**src/rtl/vga_sync_receiver_pkg.sv**
```systemverilog
// Shared VGA timing defaults, receiver FSM encoding and small helpers
// for the VGA sync receiver.
package vga_sync_receiver_pkg;

  localparam int H_VISIBLE_DEF = 640;
  localparam int H_FRONT_DEF   = 16;
  localparam int H_SYNC_DEF    = 96;
  localparam int H_BACK_DEF    = 48;
  localparam int V_VISIBLE_DEF = 480;
  localparam int V_FRONT_DEF   = 10;
  localparam int V_SYNC_DEF    = 2;
  localparam int V_BACK_DEF    = 33;

  localparam int H_TOTAL_DEF = H_VISIBLE_DEF + H_FRONT_DEF + H_SYNC_DEF + H_BACK_DEF;
  localparam int V_TOTAL_DEF = V_VISIBLE_DEF + V_FRONT_DEF + V_SYNC_DEF + V_BACK_DEF;

  typedef enum logic [1:0] {
    ST_SEARCH  = 2'b00,
    ST_ACQUIRE = 2'b01,
    ST_LOCKED  = 2'b10
  } rx_state_e;

  function automatic logic [7:0] sat_inc8(input logic [7:0] value);
    return (value == 8'hFF) ? value : value + 8'd1;
  endfunction

endpackage

```
**src/rtl/vga_sync_receiver_sync_edge_detect.sv**
```systemverilog
// One-bit sample register with fall/rise detection for an active-low sync line.
// Idles high so that a line already low at reset release reads as a falling edge.
module sync_edge_detect (
  input  logic clk_i,
  input  logic rst_ni,
  input  logic sync_i,
  output logic fall_o,
  output logic rise_o
);

  logic sync_q;

  // Previous-sample register.
  always_ff @(posedge clk_i or negedge rst_ni) begin
    if (!rst_ni) begin
      sync_q <= 1'b1;
    end else begin
      sync_q <= sync_i;
    end
  end

  assign fall_o = sync_q & ~sync_i;
  assign rise_o = ~sync_q & sync_i;

endmodule

```
**src/rtl/vga_sync_receiver.sv**
```systemverilog
// VGA timing observer: recovers pixel coordinates from HS/VS, checks line and
// frame timing, and tracks lock with sticky errors and a lock-loss counter.
module vga_sync_receiver
  import vga_sync_receiver_pkg::*;
#(
  parameter int PIXEL_DISPLAY_BIT = 9,
  parameter int H_VISIBLE = H_VISIBLE_DEF,
  parameter int H_FRONT   = H_FRONT_DEF,
  parameter int H_SYNC    = H_SYNC_DEF,
  parameter int H_BACK    = H_BACK_DEF,
  parameter int V_VISIBLE = V_VISIBLE_DEF,
  parameter int V_FRONT   = V_FRONT_DEF,
  parameter int V_SYNC    = V_SYNC_DEF,
  parameter int V_BACK    = V_BACK_DEF
) (
  input  logic                       clock_25,
  input  logic                       reset,
  input  logic                       VGA_HS,
  input  logic                       VGA_VS,
  output logic [PIXEL_DISPLAY_BIT:0] rx_x,
  output logic [PIXEL_DISPLAY_BIT:0] rx_y,
  output logic                       rx_display_area,
  output logic                       rx_frame_start,
  output logic                       locked,
  output logic                       hs_error,
  output logic                       vs_error,
  output logic [7:0]                 err_count
);

  localparam int H_TOTAL = H_VISIBLE + H_FRONT + H_SYNC + H_BACK;
  localparam int V_TOTAL = V_VISIBLE + V_FRONT + V_SYNC + V_BACK;
  localparam int HW      = $clog2(2 * H_TOTAL + 1);
  localparam int VW      = $clog2(2 * V_TOTAL + 1);
  localparam int PW      = PIXEL_DISPLAY_BIT + 1;
  localparam int X_OFS   = H_SYNC + H_BACK;
  localparam int Y_OFS   = V_SYNC + V_BACK;

  localparam logic [HW-1:0] H_SAT    = HW'(2 * H_TOTAL);
  localparam logic [HW-1:0] H_LAST   = HW'(H_TOTAL - 1);
  localparam logic [HW-1:0] HS_LAST  = HW'(H_SYNC - 1);
  localparam logic [VW-1:0] V_SAT    = VW'(2 * V_TOTAL);
  localparam logic [VW-1:0] V_LAST   = VW'(V_TOTAL - 1);
  localparam logic [VW-1:0] VS_LINES = VW'(V_SYNC);

  logic hs_fall_s, hs_rise_s, vs_fall_s, vs_rise_s;
  logic boundary_s, line_err_s, frame_err_s, err_any_s, h_win_s, v_win_s;

  logic [HW-1:0]  h_cnt_q, h_cnt_d;
  logic [VW-1:0]  v_cnt_q, v_cnt_d;
  logic [VW-1:0]  vs_lines_q, vs_lines_d;
  logic           vs_pend_q, vs_pend_d;
  rx_state_e      state_q, state_d;
  logic           acq_bad_q, acq_bad_d;
  logic           hs_err_q, hs_err_d, vs_err_q, vs_err_d;
  logic [7:0]     err_cnt_q, err_cnt_d;
  logic           locked_q, locked_d, fs_q, fs_d, disp_q, disp_d;
  logic [PW-1:0]  rx_x_q, rx_x_d, rx_y_q, rx_y_d;

  sync_edge_detect u_hs_edge (
    .clk_i (clock_25), .rst_ni (reset), .sync_i (VGA_HS),
    .fall_o(hs_fall_s), .rise_o(hs_rise_s)
  );

  sync_edge_detect u_vs_edge (
    .clk_i (clock_25), .rst_ni (reset), .sync_i (VGA_VS),
    .fall_o(vs_fall_s), .rise_o(vs_rise_s)
  );

  // A pending VS fall is consumed by the next HS fall, even in the same cycle.
  assign boundary_s  = hs_fall_s & (vs_pend_q | vs_fall_s);
  assign line_err_s  = (hs_fall_s && (h_cnt_q != H_LAST)) ||
                       (hs_rise_s && (h_cnt_q != HS_LAST)) ||
                       (!hs_fall_s && (h_cnt_q == H_SAT));
  assign frame_err_s = (boundary_s && (v_cnt_q != V_LAST)) ||
                       (vs_rise_s && (vs_lines_q != VS_LINES));
  assign err_any_s   = line_err_s | frame_err_s;

  // Horizontal, vertical and VS-width counters.
  always_comb begin
    h_cnt_d    = h_cnt_q;
    v_cnt_d    = v_cnt_q;
    vs_lines_d = vs_lines_q;
    vs_pend_d  = vs_pend_q;
    if (hs_fall_s) begin
      h_cnt_d = '0;
    end else if (h_cnt_q != H_SAT) begin
      h_cnt_d = h_cnt_q + 1'b1;
    end else begin
      h_cnt_d = h_cnt_q;
    end
    if (boundary_s) begin
      v_cnt_d   = '0;
      vs_pend_d = 1'b0;
    end else begin
      if (hs_fall_s && (v_cnt_q != V_SAT)) begin
        v_cnt_d = v_cnt_q + 1'b1;
      end else begin
        v_cnt_d = v_cnt_q;
      end
      if (vs_fall_s) begin
        vs_pend_d = 1'b1;
      end else begin
        vs_pend_d = vs_pend_q;
      end
    end
    if (vs_fall_s) begin
      vs_lines_d = {{(VW-1){1'b0}}, hs_fall_s};
    end else if (hs_fall_s && !VGA_VS && (vs_lines_q != V_SAT)) begin
      vs_lines_d = vs_lines_q + 1'b1;
    end else begin
      vs_lines_d = vs_lines_q;
    end
  end

  // Lock FSM; an error in a boundary cycle always beats promotion.
  always_comb begin
    state_d   = state_q;
    acq_bad_d = acq_bad_q;
    hs_err_d  = hs_err_q;
    vs_err_d  = vs_err_q;
    err_cnt_d = err_cnt_q;
    case (state_q)
      ST_SEARCH: begin
        if (boundary_s) begin
          state_d   = ST_ACQUIRE;
          acq_bad_d = 1'b0;
        end else begin
          state_d = ST_SEARCH;
        end
      end
      ST_ACQUIRE: begin
        if (boundary_s) begin
          acq_bad_d = 1'b0;
          state_d   = (acq_bad_q || err_any_s) ? ST_ACQUIRE : ST_LOCKED;
        end else if (err_any_s) begin
          acq_bad_d = 1'b1;
        end else begin
          acq_bad_d = acq_bad_q;
        end
      end
      ST_LOCKED: begin
        if (err_any_s) begin
          hs_err_d  = hs_err_q | line_err_s;
          vs_err_d  = vs_err_q | frame_err_s;
          err_cnt_d = sat_inc8(err_cnt_q);
          state_d   = ST_SEARCH;
        end else begin
          state_d = ST_LOCKED;
        end
      end
      default: begin
        state_d = ST_SEARCH;
      end
    endcase
  end

  assign h_win_s = (int'(h_cnt_q) >= X_OFS) && (int'(h_cnt_q) < X_OFS + H_VISIBLE);
  assign v_win_s = (int'(v_cnt_q) >= Y_OFS) && (int'(v_cnt_q) < Y_OFS + V_VISIBLE);

  // Output stage, computed from the current counters and state.
  always_comb begin
    locked_d = (state_d == ST_LOCKED);
    fs_d     = (state_q == ST_LOCKED) && boundary_s && !err_any_s;
    disp_d   = (state_q == ST_LOCKED) && h_win_s && v_win_s;
    rx_x_d   = PW'(int'(h_cnt_q) - X_OFS);
    rx_y_d   = PW'(int'(v_cnt_q) - Y_OFS);
  end

  // State and output registers.
  always_ff @(posedge clock_25 or negedge reset) begin
    if (!reset) begin
      h_cnt_q    <= '0;
      v_cnt_q    <= '0;
      vs_lines_q <= '0;
      vs_pend_q  <= 1'b0;
      state_q    <= ST_SEARCH;
      acq_bad_q  <= 1'b0;
      hs_err_q   <= 1'b0;
      vs_err_q   <= 1'b0;
      err_cnt_q  <= 8'd0;
      locked_q   <= 1'b0;
      fs_q       <= 1'b0;
      disp_q     <= 1'b0;
      rx_x_q     <= '0;
      rx_y_q     <= '0;
    end else begin
      h_cnt_q    <= h_cnt_d;
      v_cnt_q    <= v_cnt_d;
      vs_lines_q <= vs_lines_d;
      vs_pend_q  <= vs_pend_d;
      state_q    <= state_d;
      acq_bad_q  <= acq_bad_d;
      hs_err_q   <= hs_err_d;
      vs_err_q   <= vs_err_d;
      err_cnt_q  <= err_cnt_d;
      locked_q   <= locked_d;
      fs_q       <= fs_d;
      disp_q     <= disp_d;
      rx_x_q     <= rx_x_d;
      rx_y_q     <= rx_y_d;
    end
  end

  assign rx_x            = rx_x_q;
  assign rx_y            = rx_y_q;
  assign rx_display_area = disp_q;
  assign rx_frame_start  = fs_q;
  assign locked          = locked_q;
  assign hs_error        = hs_err_q;
  assign vs_error        = vs_err_q;
  assign err_count       = err_cnt_q;

endmodule
```
**config.mk**
```make
export PLATFORM = ihp-sg13g2
export DESIGN_NAME = vga_sync_receiver
export DESIGN_NICKNAME = d
export VERILOG_FILES = /design/src/rtl/vga_sync_receiver_pkg.sv /design/src/rtl/vga_sync_receiver_sync_edge_detect.sv /design/src/rtl/vga_sync_receiver.sv
export SDC_FILE = /design/constraint.sdc
export NUM_CORES = 1
export LEC_CHECK = 0
export BUFFER_PORTS_ARGS = -buffer_cell sg13g2_buf_2
export CAP_MARGIN = 20
export CORE_UTILIZATION = 44
export DETAILED_ROUTE_END_ITERATION = 12
export GPL_TIMING_DRIVEN = 0
export SETUP_SLACK_MARGIN = 0.15
export SLEW_MARGIN = 20
export SYNTH_ARGS = -nofsm -noshare
export SYNTH_HDL_FRONTEND = slang
export SYNTH_SLANG_ARGS = --single-unit
```
**constraint.sdc**
```tcl
create_clock -name clock_25 -period 3.2 [get_ports clock_25]
set_clock_uncertainty 0.1 [all_clocks]
set_input_delay 0.16 -clock clock_25 [delete_from_list [all_inputs] [get_ports clock_25]]
set_output_delay 0.16 -clock clock_25 [all_outputs]
set_load 0.02 [all_outputs]
```
==> results.md, run 1 <==
- The run finished, with violations left.
- The final reports fail on max-fanout violations.
- The worst min-delay path category is reg2reg.
- Of the synthesized area, sequential elements account for 0.590.
- The minimum clock period after layout is approximately 1.7 ns.
- The count of buffers added on input and output ports is 35.
- The post-synthesis sequential element count is 71.
- The total number of yosys warnings is 1.
- The number of vias per cell is about 5.7.
- The top cell type's share of synthesized area is 0.590.
- Across every metal layer, demand over resource in global routing totals 0.0581.
- The core region is between 10000 and 15000 sq um.
- The max-slew violation count is 0.
- The die area is 22700 sq um.
- The repair_antennas step left the layout with diodes totalling 0.
- The clock transition at the registers of the reported paths is around 0.030 ns.
- The cell type with the largest total area after synthesis is sg13g2_dfrbpq_1.
- The number of placement rows is 30.
- Among the stages of the critical path, the cell type that occurs most often is sg13g2_buf_2.
- In the routed design, unresolved DRC markers number 0.
- The number of max-fanout violations in the final report came to 1.
- After detailed routing, the average wire length per cell comes to roughly 23 microns.
- The number of nets produced by synthesis is 317.
- The initial utilization of the core area, before any placement, comes to 0.451.
- Counting along the longest clock path gives a buffer depth of 2.
- The number of detailed-routing iterations run before antenna repair is 4.
- The category of the worst setup path capture point is a flip-flop.
- The data required time at the worst endpoint is roughly 3.3 ns.
- Grouping stages by cell kind, the critical path spends the most delay in simple AND/OR/NAND/NOR gates.
- The setup violation total in the final timing report is 0.
- In the final layout, the share of cells above drive strength 1 is 0.160.
- The number of nets in the finished design is 390.
- After synthesis, the share of cell area in mux cells is 0.00616.
- The total negative slack for setup checks is 0 ns.
- Post-CTS repair changed the size of 0 cells.
- The leakage dissipation is roughly 430 nW.
- After synthesis, the cell types taking the most area are sg13g2_dfrbpq_1 (59%), sg13g2_nor2_1 (6.2%), sg13g2_xnor2_1 (5.9%), sg13g2_xor2_1 (5.7%), sg13g2_nand2_1 (2.3%).
- The share of the clock period used by the worst path after layout is 0.522.
- The data arrival at the endpoint of the critical path is around 1.8 ns.
- The number of routed nets with antenna violations is 0.
- Headroom to the max-slew limit came out at 0.848.
- After global routing the overflow that remains totals 0.
- The total detailed-routing wirelength is 8970 microns.
- The routed design uses slightly below 4000 microns of Metal3 wire.
- Setup repair after global routing left no endpoint under its margin.
- TritonCTS created 17 clock buffers.
- The total vias in the final route is 2246.
- The compound-gate portion of the synthesized area was 0.0517.
- TritonCTS built the clock tree.
- Of the total synthesized cell area, the portion taken by XOR and XNOR cells is 0.116.
- Of the total synthesized cell area, the portion taken by AND, OR, NAND and NOR gates is 0.203.
- The number of clock sinks seen by CTS is 71.
- At the pin with the least slew margin, the transition time is around 0.38 ns.
- In this run the worst path has a maximum fanout of 8.
- The initial antenna violation count is 0.
- The dominant combinational cell family by area after synthesis is simple AND/OR/NAND/NOR gates.
- The tap cell instance count is 0.
- The netlist area before placement is between 5000 and 6000 sq um.
- The first global-routing pass estimated 14600 microns of wire.
- In the synthesized netlist, the number of instances is between 300 and 400.
- The root cell of the clock tree is sg13g2_buf_4.
- Entering global routing, the biggest net connects 17 pins.
- The minimum setup slack after placement is ~1.6 ns.
- Together, buffers and inverters on the worst path number 4.
- The final worst-path setup slack is between 1.5 and 2 ns.
- The detailed router finished its first iteration with 118 violations.
- Walking the worst path, the cells encountered are dlygate4sd3_1, buf_2, or2_1, buf_2, buf_1, nor3_2, and4_1, nand4_1, xnor2_1, nor2_1.
- The later pin in the worst-skew pair is clocked with a latency of 0.33 ns.
- The via count of the first global-routing pass was 2363.
- The die width is between 150 and 200 microns.
- Routability-driven placement finished with a final weighted congestion of between 0.4 and 0.5.
- The maximum cell stage delay along the critical path is ~0.37 ns.
- The critical path class is in2reg.
- The worst-path cell with the longest stage delay is sg13g2_dlygate4sd3_1.
- The detailed-placement wirelength estimate is between 6000 and 7000 microns.
- The wire length on Metal4 is 70 microns.
- Dividing the synthesized area by the synthesized cell count gives about 19 sq um.
- The H-tree was split into 4 levels.
- The tool flagged a number of max-cap violations equal to 0.
- In this run the count of I/O pins placed on the die edge is 37.
- For this run, the top clock speed supported by timing is roughly 0.6 GHz.
- The maximum vdd drop is ~0.0040 V.
- The number of hold-slack violations in the final timing report is 0.
- The cell area power density is around 320 nW/um^2.
- The die outline height is approximately 150 microns.
- Synthesis instantiated 30 different standard cells from the library.
- From synthesis to final layout, the design area changed by 15.5%.
- The launching element type of the critical path is an input port.
- For this block, wires on Metal2 add up to 5050 microns.
-- report_power, final --
part / total, mW / internal (mW) / switching, mW
clock: 0.621 / 0.385 / 0.236
sequential: 1.37 / 1.32 / 0.0504
combinational: 0.202 / 0.0903 / 0.112
-- cells in the mapped netlist --
cell type        instances
sg13g2_nand4_1           4
sg13g2_mux2_1            2
sg13g2_or2_1             6
sg13g2_a21o_1            4
sg13g2_nor4_2            2
sg13g2_and3_1            2
sg13g2_nand2b_1          4
sg13g2_o21ai_1          11
sg13g2_nor3_2            1
sg13g2_a22oi_1           5
sg13g2_nand3_1          11
sg13g2_buf_4             2
sg13g2_nor3_1            9
sg13g2_and4_1            5
sg13g2_or4_1             2
sg13g2_nand2_1          19
sg13g2_buf_1             4
sg13g2_nand3b_1          1
sg13g2_and2_1            3
sg13g2_dfrbpq_1         71
sg13g2_inv_1            19
sg13g2_a21oi_1          11
sg13g2_and4_2            1
sg13g2_nor4_1            6
sg13g2_xor2_1           23
sg13g2_xnor2_1          24
sg13g2_nor2b_1           6
sg13g2_buf_2             4
sg13g2_or3_2             1
sg13g2_nor2_1           50
-- kinds of logic after synthesis --
group | count (synthesis)
simple gates | 133
xor+xnor | 47
buf+inv | 29
compound gates | 31
mux | 2
flops | 71
-- layout by cell type, fill, tap and decap left out, types with 9 or more instances in the layout --
cell type and instances:
sg13g2_a21oi_1 11, sg13g2_buf_1 21, sg13g2_buf_2 39, sg13g2_buf_8 16
sg13g2_dfrbpq_1 71, sg13g2_inv_1 28, sg13g2_nand2_1 19, sg13g2_nand3_1 11
sg13g2_nor2_1 50, sg13g2_nor3_1 9, sg13g2_o21ai_1 11, sg13g2_xnor2_1 24
sg13g2_xor2_1 23
-- flip-flops by register name, summed over array words and instances, names as in the netlist, 8 cells and up --
register and count:
vs_lines_q 11, rx_y 10, err_count 8, rx_x 10, v_cnt_q 11, h_cnt_q 11
-- worst paths after layout --
path	startpoint	endpoint	slack, ns	depth (start not counted)
min	h_cnt_q[3]	rx_x[3]	0.15	0
min in group asynchronous	reset	v_cnt_q[7]	0.24	3
min reg2reg	h_cnt_q[3]	rx_x[3]	0.15	0
max reg2reg	h_cnt_q[0]	err_count[2]	1.59	6
max in group asynchronous	reset	rx_x[8]	2.40	4
max	VGA_HS	v_cnt_q[10]	1.53	10
-- stage by stage --
stage	util	hold slack, ns	instances	power [mW]	instance area [sq um]
floorplan	-	0.111	313	1.49	5890
global placement	0.475	0.129	348	1.57	6210
detailed placement	0.485	0.136	365	1.58	6330
CTS	0.521	0.152	393	2.21	6810
global route	0.521	0.159	393	2.28	6810
finish	0.521	0.145	393	2.19	6810
-- what timing repair did --
action | 4_1_cts | 5_1_grt
hold buffers | 2 | 0
setup buffers | 0 | 0
endpoints found under the hold margin | 3 | 0
-- final cells by class --
class	instances	area, sq um
sequential	71	3480
multi-input combinational	213	2220
clock inverter	9	49.0
buffer	10	94.3
timing repair buffer	54	474
fill	736	6260
clock buffer	17	392
inverter	19	103
-- layer usage --
metal   global-route usage  share of wire  vias up
Metal4            0.000204         0.0078        0
Metal5                   0              0        -
Metal1                   -              -     1251
Metal2               0.150           0.56      975
Metal3              0.0893           0.43       20
No activity file was read; power rests on OpenSTA's default activity.
==> run 2, diff against run 1 <==
--- a/config.mk
+++ b/config.mk
@@ -10,6 +10,7 @@
 export CORE_UTILIZATION = 44
 export DETAILED_ROUTE_END_ITERATION = 12
 export GPL_TIMING_DRIVEN = 0
+export PLACE_DENSITY = 0.67
 export SETUP_SLACK_MARGIN = 0.15
 export SLEW_MARGIN = 20
 export SYNTH_ARGS = -nofsm -noshare
==> constraint.sdc (replaced) <==
create_clock -name clock_25 -period 1.3 [get_ports clock_25]
set_clock_uncertainty 0.1 [all_clocks]
set_input_delay 0.065 -clock clock_25 [delete_from_list [all_inputs] [get_ports clock_25]]
set_output_delay 0.065 -clock clock_25 [all_outputs]
set_load 0.02 [all_outputs]
==> run 2 against run 1 <==
Effect of this change: the flow finishes with violations (max-fanout violations, negative setup slack); first-iteration DRC count grew 14%; global-route usage increased by 0.67 points; sequential share of layout area decreased by 5.5 points; design area increased by 13%; clock-buffer cell count up 6; combinational power increased to 3.0 times the previous value; critical path depth is 2 lower; largest cell class unchanged; die area unchanged; sequential power rose by 150%.
==> results.md, run 2 (synthesis gave the netlist of run 1 again) <==
- The maximum cell stage delay along the critical path is ~0.25 ns.
- At the pin with the least slew margin, the transition time is around 0.23 ns.
- The amount of wire on Metal3 after detailed routing is ~4200 microns.
- Across the VDD grid, the largest voltage drop is about 0.012 V.
- The data arrival at the endpoint of the critical path is ~1.5 ns.
- The path class of the tightest hold or removal check is in2async.
- The total negative slack for setup checks is -0.644 ns.
- The top cell types in the final layout, fill and taps aside, are sg13g2_buf_1 (75), sg13g2_dfrbpq_1 (52), sg13g2_buf_2 (46), sg13g2_nor2_1 (45), sg13g2_inv_1 (28).
- The routed length per placed instance is between 20 and 25 microns.
- The checks that failed: max-fanout violations, negative setup slack.
- Summing over every cut layer, the via total after detailed routing is around 2.6k.
- Summed over all cells, the static leakage comes to between 300 and 400 nW.
- The number of hold-slack violations in the final timing report was 0.
- The worst register-to-register path begins at h_cnt_q[5].
- The worst max-slew margin expressed relative to the limit is 0.908.
- Power spread over the standard cell area amounts to a little over 700 nW/um^2.
- The root cell of the clock tree is sg13g2_buf_4.
- The share of the core filled with cells is 0.590.
- Setup repair after global routing could not meet its margin everywhere.
- Across the whole layout, storage elements account for roughly 3500 sq um.
- The source-to-sink clock delay at the later pin of the worst-skew pair is roughly 0.33 ns.
- The number of antenna diodes in the final layout is 0.
- The die outline height is ~150 microns.
- Dividing the final minimum period by the clock period gives 1.07.
- The data required time at the worst endpoint is 1.40 ns.
- STA classifies the critical path endpoint as a flip-flop.
- The detailed-placement wirelength estimate is around 6600 microns.
- The number of cells on the worst reg-to-reg path is 8.
- Of all nets on the critical path, the largest fanout is 4.
- The ratio of cells with drive above 1 in the final layout is 0.277.
- The critical path class is reg2reg.
- The maximum number of pins on one net before global-route repair is 17.
- The via count of the first global-routing pass is about 2.7k.
- Summing all multi-input logic gate instances after layout gives 2390 sq um.
- The number of routed nets with antenna violations is 0.
- Grouping stages by cell kind, the critical path spends the most delay in simple AND/OR/NAND/NOR gates.
- The number of buffers created by CTS is 17.
- The number of fillers in the final layout is approximately 670.
- Setup violations remaining at the end of the flow were counted as 12.
- Tap insertion was completed with 0 tapcells.
- The critical path goes through buf_8, nand2b_1, or4_1, a21o_1, buf_1, buf_2, or2_1, nor3_2.
- The capture instance of the worst register-to-register path is rx_frame_start.
- The initial antenna violation count is 0.
- The clock drives 71 sinks.
- The max capacitance violation total is 0.
- After floorplanning, the core was sized to cover around 13000 sq um.
- The wire length of the first global-routing pass is about 17000 microns.
- The growth of design area from synthesis to finish is 30.7%.
- The total power is about 5.6 mW.
- The number of vias per cell is approximately 5.5.
- The violation count after the first detailed-routing iteration is approximately 140.
- The clock tree from TritonCTS is done.
- The wire length on Metal4 is 151 microns.
- Setup slack on the worst reg-to-reg path comes out at -0.09 ns.
- The number of max-fanout violations in the final report is 1.
- OpenSTA, run right after detailed placement, puts the worst setup slack at -0.292 ns.
- The final layout contains 456 nets.
- The global route total overflow is 0.
- The die area is around 23000 sq um.
- After clock tree synthesis, the clock-pin slew on the worst setup and hold paths is approximately 0.03 ns.
- For this design, the slowest cell found on the critical path is sg13g2_or4_1.
- The total detailed-routing wirelength is ~10000 microns.
- For this configuration, the core starts out at a cell density of 0.451.
- Once routing completed, OpenROAD measured the worst setup slack at -0.0884 ns.
- The worst path in the final design needs a cycle of 1.39 ns, including I/O delays and setup.
- The sum of routed wire segments on Metal2 is 5750 microns.
- The global placement routability congestion is about 0.47.
- Leaving out fill and tap cells, the most frequent cell in the layout is sg13g2_buf_1.
- The die width is ~150 microns.
- The worst setup path is launched from a flip-flop.
- In this run the count of I/O pins placed on the die edge is 37.
- The number of H-tree branching levels is 4.
- The quantity of I/O buffers inserted on ports is 35.
- The max-slew violation count came to 0.
- The number of buffers and inverters on the critical path is 3.
- The number of detailed-routing iterations run before antenna repair is 4.
- For this run, design rule violations remaining after detail routing come to 0.
- The run finished, with violations left.
- For this run, the total global-route usage over all layers was measured as 0.0649.
- The initialized floorplan defines 30 standard-cell rows.
- The maximum buffer depth of the clock tree is 2.
- Based on the critical path, the design can be clocked at up to around 0.72 GHz.
- In the final layout, the registers with the most flip-flops are h_cnt_q (11), v_cnt_q (11), vs_lines_q (11).
## run 2: worst max path at each step
stage	depth (start not counted)	startpoint	endpoint
final	8	h_cnt_q[5]	rx_frame_start
after global routing	9	h_cnt_q[2]	rx_frame_start
after CTS	6	vs_lines_q[8]	err_count[6]
after detailed placement	6	v_cnt_q[6]	err_count[1]
after global placement	6	v_cnt_q[6]	err_count[3]
after floorplan	6	h_cnt_q[0]	err_count[6]
## run 2: final cells by class
| type | count | share of cell area |
|---|---|---|
| Clock buffer | 23 | 0.0565 |
| Multi-Input combinational cell | 213 | 0.310 |
| Sequential cell | 71 | 0.456 |
| Inverter | 19 | 0.0134 |
| Buffer | 10 | 0.0214 |
| Timing Repair Buffer | 120 | 0.136 |
| Clock inverter | 9 | 0.00636 |
## run 2: where the power goes
group          internal [mW]  switching (mW)
Sequential              3.26           0.113
Clock                  0.998           0.605
Combinational          0.274           0.323
## run 2: repair_timing
action / in CTS / in global routing
setup endpoints to repair: 37 / 40
hold buffers: 4 / 0
setup buffers: 44 / 20
pin swaps: 40 / 32
resized for setup: 41 / 22
endpoints found under the hold margin: 9 / 0
## run 2: layer usage
metal	vias to the layer above	part of all wire	GRT usage
Metal5	-	0	0
Metal3	39	0.42	0.0980
Metal4	0	0.015	0
Metal1	1394	-	-
Metal2	1141	0.57	0.170
## run 2: per-stage QoR
stage	std cells	hold slack (ns)	area, sq um
2_1_floorplan	313	0.0158	5940
3_3_place_gp	348	0.0968	6260
3_5_place_dp	365	0.101	6380
4_1_cts	445	0.0160	7460
5_1_grt	465	0.00947	7700
6_report	465	0.00840	7700
## run 2: worst register-to-register path, delay by kind of cell (launching register included)
kind	cells	stage delay [ns]
AND/OR/NAND/NOR	4	0.56
AO/OA/AOI/OAI	1	0.17
buffers and inverters	3	0.24
flip-flops	1	0.18
==> run 3, diff against run 2 <==
--- a/config.mk
+++ b/config.mk
@@ -7,10 +7,9 @@
 export LEC_CHECK = 0
 export BUFFER_PORTS_ARGS = -buffer_cell sg13g2_buf_2
 export CAP_MARGIN = 20
-export CORE_UTILIZATION = 44
+export CORE_UTILIZATION = 35
 export DETAILED_ROUTE_END_ITERATION = 12
 export GPL_TIMING_DRIVEN = 0
-export PLACE_DENSITY = 0.67
 export SETUP_SLACK_MARGIN = 0.15
 export SLEW_MARGIN = 20
 export SYNTH_ARGS = -nofsm -noshare
==> run 3 against run 2 <==
Effect of this change: the flow still finishes with violations (max-fanout violations, negative setup slack); largest power group unchanged; critical path depth shrank 2; fmax is 5.9% higher; sequential power about the same; register-to-register slack improved by 0.08 ns; sequential share of layout area decreased by 0.21 points; power up 0.89%; first-iteration DRC count grew 48%; non-clock buffer count stayed put.
==> results.md, run 3 (synthesis gave the netlist of run 1 again) <==
- The total negative slack for setup checks is -0.0204 ns.
- The checks that failed: max-fanout violations, negative setup slack.
- The non-filler instance count after layout is 465.
- Detailed placement ended at an HPWL of between 6000 and 7000 microns.
- The number of H-tree branching levels is 4.
- The number of buffers created by CTS is 17.
- The worst hold path belongs to the class in2async.
- The design internal power is 4.55 mW.
- The cell area power density is 727 nW/um^2.
- The category of cells accounting for the largest share of critical-path delay is simple AND/OR/NAND/NOR gates.
- The standard cell core area is ~16000 sq um.
- The longest clock path from root to sink contains 2 buffers.
- After the last flow step, the layout net total stands at 456.
- Fill cells in the final layout number approximately 950.
- Once detail routing completed, the nets flagged for antenna violations numbered 0.
- The critical path is of the reg2reg type.
- In the layout the commonest cells are sg13g2_buf_1 (75), sg13g2_dfrbpq_1 (54), sg13g2_buf_2 (44), sg13g2_nor2_1 (44), sg13g2_inv_1 (28).
- The run finished, with violations left.
- During placement, the flow inserted port buffers numbering 35.
- The routed length per placed instance is 23.0 microns.
- The reg2reg setup slack is -0.01 ns.
- For the worst setup path, the data required time is 1.42 ns.
- The worst setup path is captured at a flip-flop.
- The setup violation total in the final timing report is 2.
- The area occupied by registers is about 3500 sq um.
- The clock transition at the registers of the reported paths is 0.03 ns.
- The max-slew violation count is 0.
- The maximum cell stage delay along the critical path is around 0.23 ns.
- Traced cell by cell, the critical path runs through buf_8, nand2b_1, or4_1, a21o_2, o21ai_1, mux2_1.
- The number of max-fanout violations in the final report is 1.
- The clock net in this run drives a total of 71 sinks.
- The clock tree from TritonCTS is done.
- Across the run, the number of max-cap violations was 0.
- The cell area after placement is ~6400 sq um.
- The actual transition at the worst max-transition pin is between 0.2 and 0.25 ns.
- The part of the total power dissipated in sequential elements is 0.599.
- The largest registers in the layout are h_cnt_q (11), v_cnt_q (11), vs_lines_q (11).
- Dividing the detail-routed via count by the number of cells gives 5.54.
- The wire length of the first global-routing pass is about 16000 microns.
- Subtracting the final worst setup slack from the clock period gives roughly 1.3 ns.
- The maximum operating frequency is approximately 0.76 GHz.
- The global placement routability congestion is slightly below 0.5.
- The starting density of the core is 0.366.
- Data arrives at the worst endpoint at ~1.4 ns.
- In the final layout, the multi-input gates occupy ~2400 sq um.
- The die width is about 160 microns.
- The first TritonRoute pass finished after 4 iterations.
- The switching part of the total power is 0.191.
- In this run the worst path has a maximum fanout of 4.
- The combinational power share is 0.113.
- In the final layout, the share of cells above drive strength 1 is 0.277.
- For this design the top-level I/O count stands at 37.
- The die outline height is 165 microns.
- The number of placement rows is 33.
- The initial antenna violation count is 0.
- In the finished design, the share of the clock period the worst path needs comes to 1.01.
- The maximum vdd drop is a little under 0.008 V.
- The total power is about 5.6 mW.
- The worst setup path is launched from a flip-flop.
- The total detailed-routing wirelength is roughly 11000 microns.
- Setup repair after global routing could not meet its margin everywhere.
- 0 antenna diodes ended up in the layout.
- The commonest non-fill, non-tap cell in the layout is sg13g2_buf_1.
- The worst pin sits at a relative slew slack of 0.903.
- The via count of the first global-routing pass is between 2k and 3k.
- The post-route cell area is slightly below 8000 sq um.
- The power dissipated by switching net loads is 1.07 mW.
- The leakage dissipation is roughly 570 nW.
- The slowest stage of the critical path belongs to the cell sg13g2_or4_1.
- Entering global routing, the biggest net connects 17 pins.
- The post-detailed-route DRC marker count is 0.
- The die covers 27100 sq um.
- The minimum setup slack after placement is -0.257 ns.
- The total global routing track utilization is 0.0544.
- Once routing completed, OpenROAD measured the worst setup slack at -0.0114 ns.
- In this run, placement finished with an instance count of around 360.
- For this run the aggregate overflow at the end of global routing stands at 0.
- The area growth from synthesis to layout is 31.2%.
- The number of hold-slack violations in the final timing report came to 0.
- The power share of the clock group is 0.288.
- During tapcell insertion the tool placed 0 well taps.
- For this block, the initial DRC count from the detailed router was 200.
- The buffer and inverter count on the worst path is 1.
- Clock latency on the worst-skew pair, taken at its later pin, is between 0.3 and 0.4 ns.
- The root buffer cell chosen for the clock tree is sg13g2_buf_4.
- The total vias in the final route is ~2.6k.
run 3: cell types whose count changed in the layout (fill, tap and decap cells not counted), moves of 2 or more:
| cell | previous run | this run |
|---|---|---|
| sg13g2_dfrbpq_2 | 19 | 17 |
| sg13g2_nand2_1 | 12 | 14 |
| sg13g2_dfrbpq_1 | 52 | 54 |
| sg13g2_nand2_2 | 7 | 5 |
| sg13g2_buf_2 | 46 | 44 |
run 3: cell type report:
class,count,area share
Clock inverter,9,0.00634
Buffer,10,0.0225
Sequential cell,71,0.454
Timing Repair Buffer,120,0.137
Clock buffer,23,0.0563
Multi-Input combinational cell,213,0.310
Inverter,19,0.0134
run 3: through the flow:
step	hold WS, ns	util
2_1_floorplan	0.0158	-
3_3_place_gp	0.0989	0.388
3_5_place_dp	0.101	0.396
4_1_cts	0.00633	0.453
5_1_grt	0.0248	0.480
6_report	0.0158	0.480
run 3: power by group through the flow:
stage	sequential [mW]	clock (mW)	combinational (mW)
2_1_floorplan	3.47	0	0.217
3_5_place_dp	3.40	0	0.509
6_report	3.36	1.62	0.636
3_3_place_gp	3.40	0	0.489
5_1_grt	3.39	1.77	0.702
4_1_cts	3.36	1.66	0.584
run 3: path summary, 6_finish.rpt:
path | start | endpoint | cells after the start
setup reg to reg | h_cnt_q[5] | err_count[6] | 6
min in group clock_25 | VGA_HS | v_cnt_q[0] | 5
max in group asynchronous | reset | h_cnt_q[7] | 4
hold reg to reg | h_cnt_q[2] | rx_x[2] | 1
hold / removal | reset | locked | 2
setup / recovery | h_cnt_q[5] | err_count[6] | 6
run 3: timing repair:
action	CTS	global route
hold buffers	3	1
resized for setup	36	30
endpoints found under the hold margin	6	2
endpoints found under the setup margin	35	38
pin swaps	26	30
setup buffers	29	36
run 3: routing by layer:
metal | vias up | part of all wire | track usage | wire, microns
Metal5 | - | 0 | 0 | 0
Metal4 | 0 | 0.025 | 0.00286 | 262
Metal3 | 45 | 0.43 | 0.0832 | 4550
Metal2 | 1139 | 0.55 | 0.138 | 5860
Metal1 | 1391 | - | - | -
